<file path="src/rtl/seven_segment_scanner.sv">
// Time-multiplexed 4-digit common-anode seven-segment driver with per-slot blanking.
// Optional leading-zero suppression is enabled by defining SSD_LEADING_ZERO_BLANK_EN.
module seven_segment_scanner #(
    parameter int unsigned REFRESH_DIV  = 100000,
    parameter int unsigned BLANK_CYCLES = 1000
) (
    input  logic        clk,
    input  logic        reset,
    input  logic        load,
    input  logic [15:0] value,
    input  logic [3:0]  dp_mask,
    output logic [3:0]  an,
    output logic [6:0]  seg,
    output logic        dp
);

    localparam int unsigned CntW = (REFRESH_DIV > 1) ? $clog2(REFRESH_DIV) : 1;

    typedef enum logic {StBlank, StShow} state_e;

    localparam state_e StReset = (BLANK_CYCLES == 0) ? StShow : StBlank;

    logic [CntW-1:0] cnt_q, cnt_d;
    logic [1:0]      idx_q, idx_d;
    state_e          state_q, state_d;
    logic [15:0]     buf_val_q;
    logic [3:0]      buf_dp_q;
    logic [3:0]      an_q, an_d;
    logic [6:0]      seg_q, seg_d;
    logic            dp_q, dp_d;
    logic            wrap;
    logic [3:0]      nibble;
    logic            suppress;

    function automatic logic [6:0] hex_to_seg(input logic [3:0] nib);
        logic [6:0] s;
        unique case (nib)
            4'h0: s = 7'b1000000;
            4'h1: s = 7'b1111001;
            4'h2: s = 7'b0100100;
            4'h3: s = 7'b0110000;
            4'h4: s = 7'b0011001;
            4'h5: s = 7'b0010010;
            4'h6: s = 7'b0000010;
            4'h7: s = 7'b1111000;
            4'h8: s = 7'b0000000;
            4'h9: s = 7'b0010000;
            4'hA: s = 7'b0001000;
            4'hB: s = 7'b0000011;
            4'hC: s = 7'b1000110;
            4'hD: s = 7'b0100001;
            4'hE: s = 7'b0000110;
            4'hF: s = 7'b0001110;
            default: s = 7'b1111111;
        endcase
        return s;
    endfunction

    // Next-state: slot counter, digit index and scan state track each other.
    always_comb begin
        wrap    = (cnt_q == CntW'(REFRESH_DIV - 1));
        cnt_d   = wrap ? '0 : cnt_q + CntW'(1);
        idx_d   = wrap ? idx_q + 2'd1 : idx_q;
        state_d = ((BLANK_CYCLES != 0) && (cnt_d < CntW'(BLANK_CYCLES))) ? StBlank : StShow;
    end

    always_comb begin
        nibble = buf_val_q[{idx_q, 2'b00} +: 4];
`ifdef SSD_LEADING_ZERO_BLANK_EN
        unique case (idx_q)
            2'd3:    suppress = (buf_val_q[15:12] == 4'h0);
            2'd2:    suppress = (buf_val_q[15:8] == 8'h00);
            2'd1:    suppress = (buf_val_q[15:4] == 12'h000);
            default: suppress = 1'b0;
        endcase
`else
        suppress = 1'b0;
`endif
    end

    // Outputs are computed from the current scan position and registered.
    always_comb begin
        an_d  = 4'b1111;
        seg_d = 7'h7F;
        dp_d  = 1'b1;
        if (state_q == StShow && !suppress) begin
            an_d[idx_q] = 1'b0;
            seg_d       = hex_to_seg(nibble);
            dp_d        = ~buf_dp_q[idx_q];
        end
    end

    always_ff @(posedge clk) begin
        if (reset) begin
            cnt_q     <= '0;
            idx_q     <= 2'd0;
            state_q   <= StReset;
            buf_val_q <= 16'h0000;
            buf_dp_q  <= 4'h0;
            an_q      <= 4'b1111;
            seg_q     <= 7'h7F;
            dp_q      <= 1'b1;
        end else begin
            cnt_q   <= cnt_d;
            idx_q   <= idx_d;
            state_q <= state_d;
            an_q    <= an_d;
            seg_q   <= seg_d;
            dp_q    <= dp_d;
            if (load) begin
                buf_val_q <= value;
                buf_dp_q  <= dp_mask;
            end
        end
    end

    assign an  = an_q;
    assign seg = seg_q;
    assign dp  = dp_q;

endmodule

</file>
<file path="config.mk">
export PLATFORM = asap7
export DESIGN_NAME = seven_segment_scanner
export DESIGN_NICKNAME = d
export VERILOG_FILES = /design/src/rtl/seven_segment_scanner.sv
export SDC_FILE = /design/constraint.sdc
export NUM_CORES = 1
export LEC_CHECK = 0
export BUFFER_PORTS_ARGS = -buffer_cell BUFx4_ASAP7_75t_R
export CELL_PAD_IN_SITES_DETAIL_PLACEMENT = 0
export CELL_PAD_IN_SITES_GLOBAL_PLACEMENT = 2
export CORE_UTILIZATION = 42
export CORNER = BC
export CTS_BUF_LIST = BUFx4_ASAP7_75t_R BUFx8_ASAP7_75t_R
export CTS_CLUSTER_SIZE = 25
export DETAILED_ROUTE_END_ITERATION = 12
export PLACE_DENSITY_LB_ADDON = 0.2
export SYNTH_ARGS = -nofsm -noshare
export SYNTH_HDL_FRONTEND = slang
export SYNTH_SLANG_ARGS = --single-unit
</file>
<file path="constraint.sdc">
# times in ps, capacitances in fF
create_clock -name clk -period 414 [get_ports clk]
set_clock_uncertainty 15 [all_clocks]
set_input_delay 41.4 -clock clk [delete_from_list [all_inputs] [get_ports clk]]
set_output_delay 41.4 -clock clk [all_outputs]
set_load 0.5 [all_outputs]
</file>
# Word level (Yosys, flattened, before mapping)
# Memories as Yosys holds them, arrays and structs flattened. A register that Yosys moved wholly into a read port is not among the register bits.
# Cells that the tools add are included.
# totals
romBits	112
n_memories	1
elab_cells	26
inputBits	23
out_inout_bits	12
reg_bits	45
# mem_list
name	words	width	read_ports	rd_clocked_by_memory_dff	write_ports	line_no	text
(no name shown)	16	7	1	1	0	37	unique case (nib)
# classes
addsub	2
muxes	6
n_shift	1
eq_ne	1
reduce_logical	2
bitwise	3
order_cmp	3
# ops
cell	n
$add A17 B1 Y17 const B	1
$eq A17 B17 Y1 const B	1
$lt A17 B10 Y1 const B	1
$mux W17	1
$shiftx A16 B5 Y4	1
$not A4 Y4	1
$lt A2 B3 Y1 const B	1
$mux W1	3
$add A2 B1 Y2 const B	1
$bmux W1 S2	1
$demux W1 S2	1
$ge A2 B1 Y1 const B	1
$not A1 Y1	2
$reduce_or A2 Y1	1
$logic_and A1 B1 Y1	1

# Logic depth before layout (Yosys ltp)
# Gate-level depths: netlist (run 1).
# logic_depth
depth_word	5
mapped_depth	8
depth_no_buf	6

# Least setup slack after synthesis (run 1)
# Ideal clock, no wire load.
# synth_timing
kind	register to register
start	register cnt_q[0]
end	register cnt_q[16]
period_less_slack_ps	234.0
path_stages_with_launch	8
path_buffers	2
required_time_ps	383.9
setup_ps	15.1
slack_ps	180.0
arrival_time_ps	203.9
path_cell_list	DFFHQNx1 -> OR5x1 -> BUFx6f -> OR4x1 -> BUFx6f -> OR3x2 -> XOR2x2 -> AND2x2
# synth_via
elab_chain_len	2
word_cells_on_any_way	3
cone_classes	add/sub (1); eq/ne (1); mux (1)
# synth_rtl
item	line_no	text
start: declaration	23	logic [CntW-1:0] cnt_q, cnt_d;
start signal: assignment	104	cnt_q <= cnt_d;
$add A17 B1 Y17 or $eq A17 B17 Y1 (tied branches)	62, 61	
$mux W17 (*)	62	cnt_d = wrap ? '0 : cnt_q + CntW'(1);
# Mark *: on every way between the ends. The rest lies on a longest branch, timed or not.
# A chain may end at the register's enable or synchronous reset.

# Worst setup path after layout (run 1)
# layout_timing
start	register idx_q[1]
end	register seg_q[3], in the netlist seg[3]
# layout_via
elab_chain_len	1
# layout_rtl
item	line_no	text
start: declaration	24	logic [1:0] idx_q, idx_d;
start signal: assignment	105	idx_q <= idx_d;
$shiftx A16 B5 Y4	68	nibble = buf_val_q[{idx_q, 2'b00} +: 4];
end: declaration	29	logic [6:0] seg_q, seg_d;
# Every way passes these cells.

==> metrics.log, run 1 <==
INFO  metric run_status = completed
INFO  metric num-nets-final = about 320
INFO  metric endpoint_of_the_worst_slack_reg_to_reg_timing_path = seg[3]
INFO  metric r2r_start = idx_q[1]
INFO  metric drive_above_1_share = 0.348
INFO  metric post_synth_instance_area = around 35 um2
INFO  metric layout_worst_path_cycle_share = 0.643
INFO  metric cts_inserted_buffers = 5
INFO  metric horizontal_die_dimension = about 11 um
INFO  metric place_congestion = 0.524
INFO  metric track_usage = 0.0563
INFO  metric clockRootBuffer = BUFx4
INFO  metric rr_worst_depth = 6
INFO  metric port-buffer-count = 34
INFO  metric synth_cell_types = 30
INFO  metric timing.slew.headroom = 0.272
INFO  metric synth_largest_area_cell = DFFHQNx1
INFO  metric clk_slew_on_worst_s_h_paths = 22 ps
INFO  metric grt_start_max_net_pins = 41
INFO  metric cp_data_arrival_time = roughly 290 ps
INFO  metric fp.dieArea = 125 um2
INFO  metric syn_avg_cell_area = about 0.13 um2
INFO  metric cts_tree = done
INFO  metric max_freq = 3.76 GHz
INFO  metric synth-seq-area-share = 0.428
INFO  metric antenna_cells = 0
INFO  metric drtAntennaViolNets = 0
INFO  metric synthTopCellsByArea = DFFHQNx1 (43%), OA211x2 (9.5%), NAND2x1 (9.1%)
INFO  metric most_common_library_cells_after_synthesis = DFFHQNx1 (52), NAND2x1 (37), OA211x2 (29)
INFO  metric timing.critical_path.required = 434 ps
INFO  metric route.detailed.wl_per_inst = 1.55 um
INFO  metric syn_nets = 292
INFO  metric r2r_slack = 148 ps
INFO  metric drc = 0
INFO  metric setup.worst_path.class = reg -> reg
INFO  metric whs_endpoint = buf_val_q[14]
INFO  metric initial_utilization = 0.436
INFO  metric io_pins = 35
INFO  metric tns = 0 ps
INFO  metric timing.final.max_slew_violations = 0
INFO  metric cts.htree.levels = 2
INFO  metric crit_fanout = 13
INFO  metric vias_per_cell = 6.29
INFO  metric power.ir.vdd_worst = 1.97 mV
INFO  metric first_global_vias = about 2,100
INFO  metric rows = 33
INFO  metric worstHoldPathCells = 2
INFO  metric number_of_clock_sinks = 52
INFO  metric final_util = 0.493
INFO  metric synth-xor-area-share = 0.0317
INFO  metric worst_setup_path_end_kind = flip-flop
INFO  metric coreArea = 81.3 um2
INFO  metric synth_adder_area_share = 0.00370
INFO  metric drt-pass1-iter-count = 3
INFO  metric max-clock-path-buffers = 2
INFO  metric synth-simple-area-share = 0.271
INFO  metric drt_first_iter_violations = 53
INFO  metric critical_path.startpoint_type = flip-flop
INFO  metric hold_viol_final = 0
INFO  metric fin_crit = 266 ps
INFO  metric min-delay-start = value[14]
INFO  metric grt_remaining_overflow = 0
INFO  metric pwr_density_cell = 8440 nW/um2
INFO  metric total_leakage_power = 25.9 nW
INFO  metric largest_family_of_logic_cells_by_synthesized_area = simple AND/OR/NAND/NOR gates
INFO  metric routed_wirelength = ~560 um
INFO  metric synth_cells = 269
INFO  metric worst_max_slew_pin_slew = 233 ps
INFO  metric rsz0062_at_grt = no
INFO  metric ys_async_rst_share = 0
INFO  metric synth_compound_area_frac = 0.188
INFO  metric min-delay-path-class = in -> reg
INFO  metric grt_pass1_wl = 919 um
INFO  metric clkLatencyLatePin = 44 ps
INFO  metric detailed_place_hpwl = 396 um
INFO  metric postSynth.topFlopCell = DFFHQNx1
INFO  metric max-cap-violations = 0
INFO  metric synth.top_cell.area_share = 0.428
INFO  metric syn_to_final_growth = 13.0%
INFO  metric vias = 2,259
INFO  metric ys_ff_latch = 52
INFO  metric setup_failing_eps_final = 0
INFO  metric die_h = 11.2 um
INFO  metric synthMostInstantiatedCell = DFFHQNx1
INFO  metric synth.yosys.warnings = 1
==> metal layers <==
metal | up-vias | GRT usage | routed length (um)
M1 | 959 | - | -
M2 | 1206 | 0.137 | 257
M5 | 0 | 0.0142 | 12
M4 | 21 | 0.0260 | 42
M3 | 73 | 0.100 | 243
M7 | - | 0 | 0
M6 | 0 | 0 | 0
==> state kept, by name, summed over array words and instances (netlist names) <==
| signal | flops |
|---|---|
| state_q | 1 |
| buf_val_q | 16 |
| dp | 1 |
| buf_dp_q | 4 |
| cnt_q | 17 |
| idx_q | 2 |
| seg | 7 |
| an | 4 |
==> metrics by stage <==
| step | setup slack [ps] | hold WS [ps] | area (um2) | instances | power [mW] |
|---|---|---|---|---|---|
| floorplan | 180 | 29.4 | 35.5 | 269 | 0.239 |
| global placement | 152 | 32.3 | 39.3 | 350 | 0.248 |
| detailed placement | 148 | 32.7 | 39.3 | 350 | 0.248 |
| CTS | 148 | 5.13 | 40.1 | 359 | 0.341 |
| global route | 140 | 3.92 | 40.1 | 359 | 0.347 |
| finish | 148 | 5.16 | 40.1 | 359 | 0.338 |
==> worst max-delay path, stage by stage (launching register included) <==
cell and delay [ps]:
DFFHQNx1 71, INVx1 28, OA211x2 37, AO21x1 41
OR3x1 28, OA211x2 26, OAI21x1 9
==> cell type report <==
class                           count  area [um2]
Sequential cell                    52        15.2
Multi-Input combinational cell    172        17.6
Tap cell                           66        1.92
Fill cell                         445        41.2
Clock inverter                      2       0.131
Clock buffer                        6       0.612
Inverter                           26        1.15
Timing Repair Buffer               35        3.54
==> placed cells by master (no fill, tap or decap), types with 2 or more instances in the layout <==
cell      synthesis  layout
OA211x2          29      29
OA21x2            4       4
AND3x1           17      17
NAND2x1          37      37
AO21x1            6       6
OR2x2             6       6
AOI21x1           4       4
INVx2             1       2
INVx1            25      25
AND2x2            7       7
AND4x1            4       4
AO221x1           3       3
XOR2x2            3       3
OR4x1             4       4
OAI21x1          11      11
NOR2x1           10      10
OR2x4             2       2
OR3x1            14      14
BUFx4             0      40
XNOR2x2           4       4
DFFHQNx1         52      52
==> cells by family after synthesis <==
kind of cell / count (synthesis)
AO/OA/AOI/OAI: 58
XOR/XNOR: 7
adder cells (fa/ha/maj): 1
buffers and inverters: 45
flip-flops: 52
AND/OR/NAND/NOR: 106
==> power breakdown <==
part	switching, mW	internal, mW
Combinational	0.0170	0.0242
Sequential	0.00564	0.194
Clock	0.0605	0.0370
==> worst max path at each step <==
stage / start / endpoint / slack [ps] / cells after the start
after floorplan: cnt_q[0] / cnt_q[16] / 180 / 7
after global placement: idx_q[1] / seg[3] / 152 / 6
after detailed placement: idx_q[1] / seg[3] / 148 / 6
after CTS: idx_q[1] / seg[3] / 148 / 6
after global routing: idx_q[1] / seg[3] / 140 / 6
final: idx_q[1] / seg[3] / 148 / 6
==> what timing repair did <==
item | 4_1_cts | 5_1_grt
hold buffers | 1 | 0
endpoints found under the hold margin | 2 | 0
resized for setup | 0 | 0
setup buffers | 0 | 0
Note: power is estimated with default switching activity, not from simulation.
==> inputs of run 2 (changes only) <==
--- a/config.mk
+++ b/config.mk
@@ -8,7 +8,7 @@
 export BUFFER_PORTS_ARGS = -buffer_cell BUFx4_ASAP7_75t_R
 export CELL_PAD_IN_SITES_DETAIL_PLACEMENT = 0
 export CELL_PAD_IN_SITES_GLOBAL_PLACEMENT = 2
-export CORE_UTILIZATION = 42
+export CORE_UTILIZATION = 35
 export CORNER = BC
 export CTS_BUF_LIST = BUFx4_ASAP7_75t_R BUFx8_ASAP7_75t_R
 export CTS_CLUSTER_SIZE = 25
==> constraint.sdc (replaced) <==
# times in ps, capacitances in fF
create_clock -name clk -period 230 [get_ports clk]
set_clock_uncertainty 15 [all_clocks]
set_input_delay 23 -clock clk [delete_from_list [all_inputs] [get_ports clk]]
set_output_delay 23 -clock clk [all_outputs]
set_load 0.5 [all_outputs]
==> metrics.log, run 2 (synthesis results as in run 1) <==
INFO  metric detailed_place_hpwl = between 400 and 500 um
INFO  metric final_util = 0.464
INFO  metric largest_reg_flops = 17
INFO  metric final_common_cell = DFFHQNx1
INFO  metric vias_per_cell = 5.78
INFO  metric hold_viol_final = 0
INFO  metric drt-pass1-iter-count = 4
INFO  metric coreArea = around 97 um2
INFO  metric power.switching_fraction = 0.255
INFO  metric route.detailed.wl_per_inst = 1.39 um
INFO  metric rsz0062_at_grt = no
INFO  metric vias = approximately 2,500
INFO  metric clockRootBuffer = BUFx4
INFO  metric io_pins = 35
INFO  metric place_congestion = 0.517
INFO  metric max-clock-path-buffers = 2
INFO  metric grt_pass1_wl = 1020 um
INFO  metric largest-register = cnt_q
INFO  metric initial_utilization = 0.365
INFO  metric cts_inserted_buffers = 5
INFO  metric worstHoldPathCells = 4
INFO  metric most-common-layout-cells = DFFHQNx1 (52), BUFx2 (42), BUFx4 (39), NAND2x1 (37), OA211x2 (29)
INFO  metric seq_power_share = 0.572
INFO  metric syn_to_final_growth = 27.2%
INFO  metric setup_failing_eps_final = 0
INFO  metric die_h = 12.1 um
INFO  metric internal-power = 0.466 mW
INFO  metric clk_slew_on_worst_s_h_paths = 23 ps
INFO  metric grt_remaining_overflow = 0
INFO  metric rows = 36
INFO  metric path_cells = OR5x1, OR4x1, OR3x2, XOR2x2, AND2x2
INFO  metric timing.final.max_slew_violations = 0
INFO  metric fp.dieArea = 146 um2
INFO  metric place_worst_setup_slack = 7.70 ps
INFO  metric layout_worst_path_cycle_share = 0.954
INFO  metric clkLatencyLatePin = 44 ps
INFO  metric run_status = completed
INFO  metric number_of_clock_sinks = between 50 and 60
INFO  metric routed_wirelength = 592 um
INFO  metric track_usage = 0.0520
INFO  metric horizontal_die_dimension = 12.1 um
INFO  metric drtAntennaViolNets = 0
INFO  metric max_freq = between 4 and 5 GHz
INFO  metric timing.slew.headroom = 0.727
INFO  metric fin_crit = approximately 220 ps
INFO  metric total_leakage_power = 30.4 nW
INFO  metric port-buffer-count = 34
INFO  metric first_global_vias = 2,388
INFO  metric grt_start_max_net_pins = 41
INFO  metric worst_max_slew_pin_slew = 87.2 ps
INFO  metric rr_worst_depth = 5
INFO  metric hold_slack = about 0.25 ps
INFO  metric pwr_density_cell = around 14,000 nW/um2
INFO  metric setup.worst_path.class = reg -> reg
INFO  metric power.ir.vdd_worst = about 3.5 mV
INFO  metric post-cts-setup-buffers = 0
INFO  metric final_critical_path_setup_slack = 10.5 ps
INFO  metric crit_fanout = 7
INFO  metric timing.critical_path.slowest_cell_delay = 48 ps
INFO  metric cts.htree.levels = 2
INFO  metric max-cap-violations = 0
INFO  metric drive_above_1_share = 0.460
INFO  metric cp_data_arrival_time = 242 ps
INFO  metric num-nets-final = 376
INFO  metric drt_first_iter_violations = 83
INFO  metric share_clk_of_total_power = 0.277
INFO  metric antenna_cells = 0
INFO  metric cts_tree = done
INFO  metric power_switching = roughly 0.16 mW
INFO  metric worst_setup_path_end_kind = flip-flop
INFO  metric timing.critical_path.required = 252 ps
INFO  metric critical_path.startpoint_type = flip-flop
INFO  metric min-delay-path-class = in -> reg
INFO  metric crit_slowest_cell = DFFHQNx1
INFO  metric drc = 0
INFO  metric combinationalPowerShare = 0.151
run 2: cell count changes in the layout (fill, tap and decap cells not counted):
| cell | before | now |
|---|---|---|
| BUFx2 | 1 | 42 |
| BUFx3 | 0 | 18 |
| BUFx6f | 0 | 2 |
| BUFx4 | 40 | 39 |
| INVx4 | 0 | 1 |
run 2: path summary, 6_finish.rpt:
check             slack [ps]      from        end
setup / recovery          10  cnt_q[4]  cnt_q[16]
hold / removal           0.2     reset    state_q
setup reg to reg          10  cnt_q[4]  cnt_q[16]
hold reg to reg           32   state_q     seg[3]
run 2: timing repair:
action,in CTS,in global routing
endpoints found under the setup margin,0,0
gates resized for setup,0,0
hold buffers,42,0
endpoints found under the hold margin,24,0
run 2: per-stage QoR:
stage	area (um2)	TNS (ps)	cells	power [mW]
floorplan	35.5	-2.00	269	0.430
global placement	41.3	0	376	0.451
detailed placement	41.3	0	376	0.451
CTS	45.1	0	426	0.631
global route	45.1	0	426	0.643
finish	45.1	0	426	0.626
run 2: power groups by stage:
| stage | Sequential (mW) | Clock (mW) | Combinational [mW] |
|---|---|---|---|
| floorplan | 0.372 | 0 | 0.0581 |
| global placement | 0.372 | 0 | 0.0793 |
| detailed placement | 0.372 | 0 | 0.0795 |
| CTS | 0.358 | 0.179 | 0.0949 |
| global route | 0.359 | 0.185 | 0.0997 |
| finish | 0.358 | 0.173 | 0.0946 |
run 2: layout make-up:
cell class	count	area (um2)
flip-flops and latches	52	15.2
multi-input cells	172	17.6
well taps	72	2.10
fillers	514	52.0
inverters	26	1.15
repair buffers	96	8.40
clock buffers	5	0.510
clock inverters	3	0.219
run 2: metal layers:
metal  track usage  vias up  wire length (um)
M1               -     1081                 -
M2           0.123     1283               273
M3          0.0968       82               261
M4          0.0198       15                39
M5          0.0154        0                18
M6               0        0                 0
M7               0        -                 0
run 2: critical path: cells and delay by family, from the launching register on:
kind          cells  cell delay (ps)
simple gates      4              124
flops             1               48
xor+xnor          1               24
==> inputs of run 3 (changes only) <==
--- a/config.mk
+++ b/config.mk
@@ -13,7 +13,7 @@
 export CTS_BUF_LIST = BUFx4_ASAP7_75t_R BUFx8_ASAP7_75t_R
 export CTS_CLUSTER_SIZE = 25
 export DETAILED_ROUTE_END_ITERATION = 12
-export PLACE_DENSITY_LB_ADDON = 0.2
+export PLACE_DENSITY_LB_ADDON = 0.1
 export SYNTH_ARGS = -nofsm -noshare
 export SYNTH_HDL_FRONTEND = slang
 export SYNTH_SLANG_ARGS = --single-unit
==> metrics.log, run 3 (synthesis results as in run 1) <==
INFO  metric r2r_slack = 12 ps
INFO  metric route.detailed.wl_per_inst = between 1 and 1.5 um
INFO  metric grt_pass1_wl = around 1000 um
INFO  metric rows = 36
INFO  metric track_usage = 0.0539
INFO  metric path_cells = BUFx6f, NAND2x1, OA211x2, AO21x1, BUFx3, XNOR2x2, AO221x1
INFO  metric clockRootBuffer = BUFx4
INFO  metric hold_viol_final = 0
INFO  metric horizontal_die_dimension = 12.1 um
INFO  metric min-delay-path-class = in -> reg
INFO  metric die_h = 12.1 um
INFO  metric place_worst_setup_slack = around 6 ps
INFO  metric timing.slew.headroom = 0.741
INFO  metric whs_endpoint = state_q
INFO  metric fp.dieArea = 146 um2
INFO  metric fin_crit = 218 ps
INFO  metric drt_first_iter_violations = 57
INFO  metric grt_remaining_overflow = 0
INFO  metric drive_above_1_share = 0.460
INFO  metric most-common-layout-cells = DFFHQNx1 (52), BUFx2 (42), BUFx4 (39), NAND2x1 (37), OA211x2 (29)
INFO  metric worstHoldPathCells = 4
INFO  metric coreArea = around 97 um2
INFO  metric cp_data_arrival_time = 241 ps
INFO  metric worst_setup_path_end_kind = flip-flop
INFO  metric largest_reg_flops = 17
INFO  metric grt_start_max_net_pins = 41
INFO  metric drtAntennaViolNets = 0
INFO  metric dr_wl_m4 = 33 um
INFO  metric r2r_start = idx_q[0]
INFO  metric timing.final.max_slew_violations = 0
INFO  metric syn_to_final_growth = 27.4%
INFO  metric highest_layer_used_for_signal_routing = M5
INFO  metric cts_inserted_buffers = 5
INFO  metric power.ir.vdd_worst = 3.48 mV
INFO  metric detailed_place_hpwl = roughly 430 um
INFO  metric place_area = 41.1 um2
INFO  metric clkLatencyLatePin = ~46 ps
INFO  metric drt-pass1-iter-count = 4
INFO  metric final_common_cell = DFFHQNx1
INFO  metric final_critical_path_setup_slack = ~12 ps
INFO  metric clk_slew_on_worst_s_h_paths = 25 ps
INFO  metric critical_path.startpoint_type = flip-flop
INFO  metric vias_per_cell = 5.80
INFO  metric num-nets-final = between 300 and 400
INFO  metric setup_failing_eps_final = 0
INFO  metric place_congestion = 0.504
INFO  metric tns = 0 ps
INFO  metric min-delay-start = reset
INFO  metric final_util = 0.465
INFO  metric route.layer.m2.wl = 281 um
INFO  metric timing.critical_path.slowest_cell_delay = 45 ps
INFO  metric total_leakage_power = between 30 and 40 nW
INFO  metric rsz0062_at_grt = no
INFO  metric layout_worst_path_cycle_share = 0.948
INFO  metric max-cap-violations = 0
INFO  metric cts_tree = done
INFO  metric antenna_cells = 0
INFO  metric cts.htree.levels = 2
INFO  metric initial_utilization = 0.365
INFO  metric power = ~0.64 mW
INFO  metric pwr_density_cell = 14,300 nW/um2
INFO  metric drc = 0
INFO  metric routed_wirelength = 612 um
INFO  metric port-buffer-count = 34
INFO  metric largest-register = cnt_q
INFO  metric io_pins = 35
INFO  metric final_area = between 40 and 50 um2
INFO  metric first_global_vias = 2,375
INFO  metric max_freq = 4.59 GHz
INFO  metric endpoint_of_the_worst_slack_reg_to_reg_timing_path = seg[1]
INFO  metric crit_fanout = 18
INFO  metric number_of_clock_sinks = 52
INFO  metric rr_worst_depth = 7
INFO  metric timing.critical_path.required = ~250 ps
INFO  metric worst_max_slew_pin_slew = between 80 and 90 ps
INFO  metric vias = 2,461
INFO  metric setup.worst_path.class = reg -> reg
INFO  metric crit_slowest_cell = DFFHQNx1
INFO  metric run_status = completed
INFO  metric max-clock-path-buffers = 2
INFO  metric routed_length_on_m3 = 278 um
run 3: changes by cell type in the layout (fill, tap and decap cells not counted):
| cell | delta |
|---|---|
| AO21x1 | -1 |
| AO21x2 | +1 |
| BUFx3 | -1 |
| BUFx6f | -1 |
| CKINVDCx5p33 | +1 |
| INVx2 | -1 |
| INVx3 | -1 |
| INVx6 | +1 |
run 3: critical path, delay by kind of cell (launching register included):
family | cells | cell delay [ps]
AO/OA/AOI/OAI | 3 | 75
XOR/XNOR | 1 | 21
buffers and inverters | 2 | 44
flip-flops | 1 | 45
AND/OR/NAND/NOR | 1 | 7
run 3: what timing repair did:
action | 4_1_cts | 5_1_grt
setup buffers | 0 | 0
gates resized for setup | 0 | 1
hold endpoints to repair | 24 | 0
setup endpoints to repair | 0 | 1
hold buffers | 42 | 0
run 3: per-stage QoR:
stage,std cells,hold WS (ps)
finish,424,0.800
global placement,374,24.5
CTS,424,0.0654
global route,424,1.27
detailed placement,374,25.1
floorplan,269,18.7
run 3: how the worst max path moves through the flow:
stage               startpoint         to  cells past startpoint
floorplan             cnt_q[1]  cnt_q[16]                      7
global placement      idx_q[0]     seg[6]                      8
detailed placement    idx_q[0]     seg[6]                      8
CTS                   idx_q[0]     seg[3]                      7
global route          idx_q[0]     seg[3]                      7
finish                idx_q[0]     seg[1]                      7
run 3: report_power, final:
group	switching, mW	leakage (nW)	total, mW	internal [mW]
logic	0.0370	21.4	0.0947	0.0578
clock network	0.127	0.638	0.191	0.0643
registers	0.00880	7.97	0.358	0.349
run 3: layout make-up:
class / count / area (um2)
Fill cell: 520 / 51.9
Multi-Input combinational cell: 172 / 17.6
Sequential cell: 52 / 15.2
Timing Repair Buffer: 94 / 8.16
Tap cell: 72 / 2.10
Inverter: 26 / 1.15
Clock inverter: 3 / 0.525
Clock buffer: 5 / 0.510
run 3: routing by layer:
layer	vias up	GRT usage
M1	1077	-
M2	1302	0.128
M3	65	0.0993
M4	17	0.0201
M5	0	0.0171
M6	0	0
M7	-	0
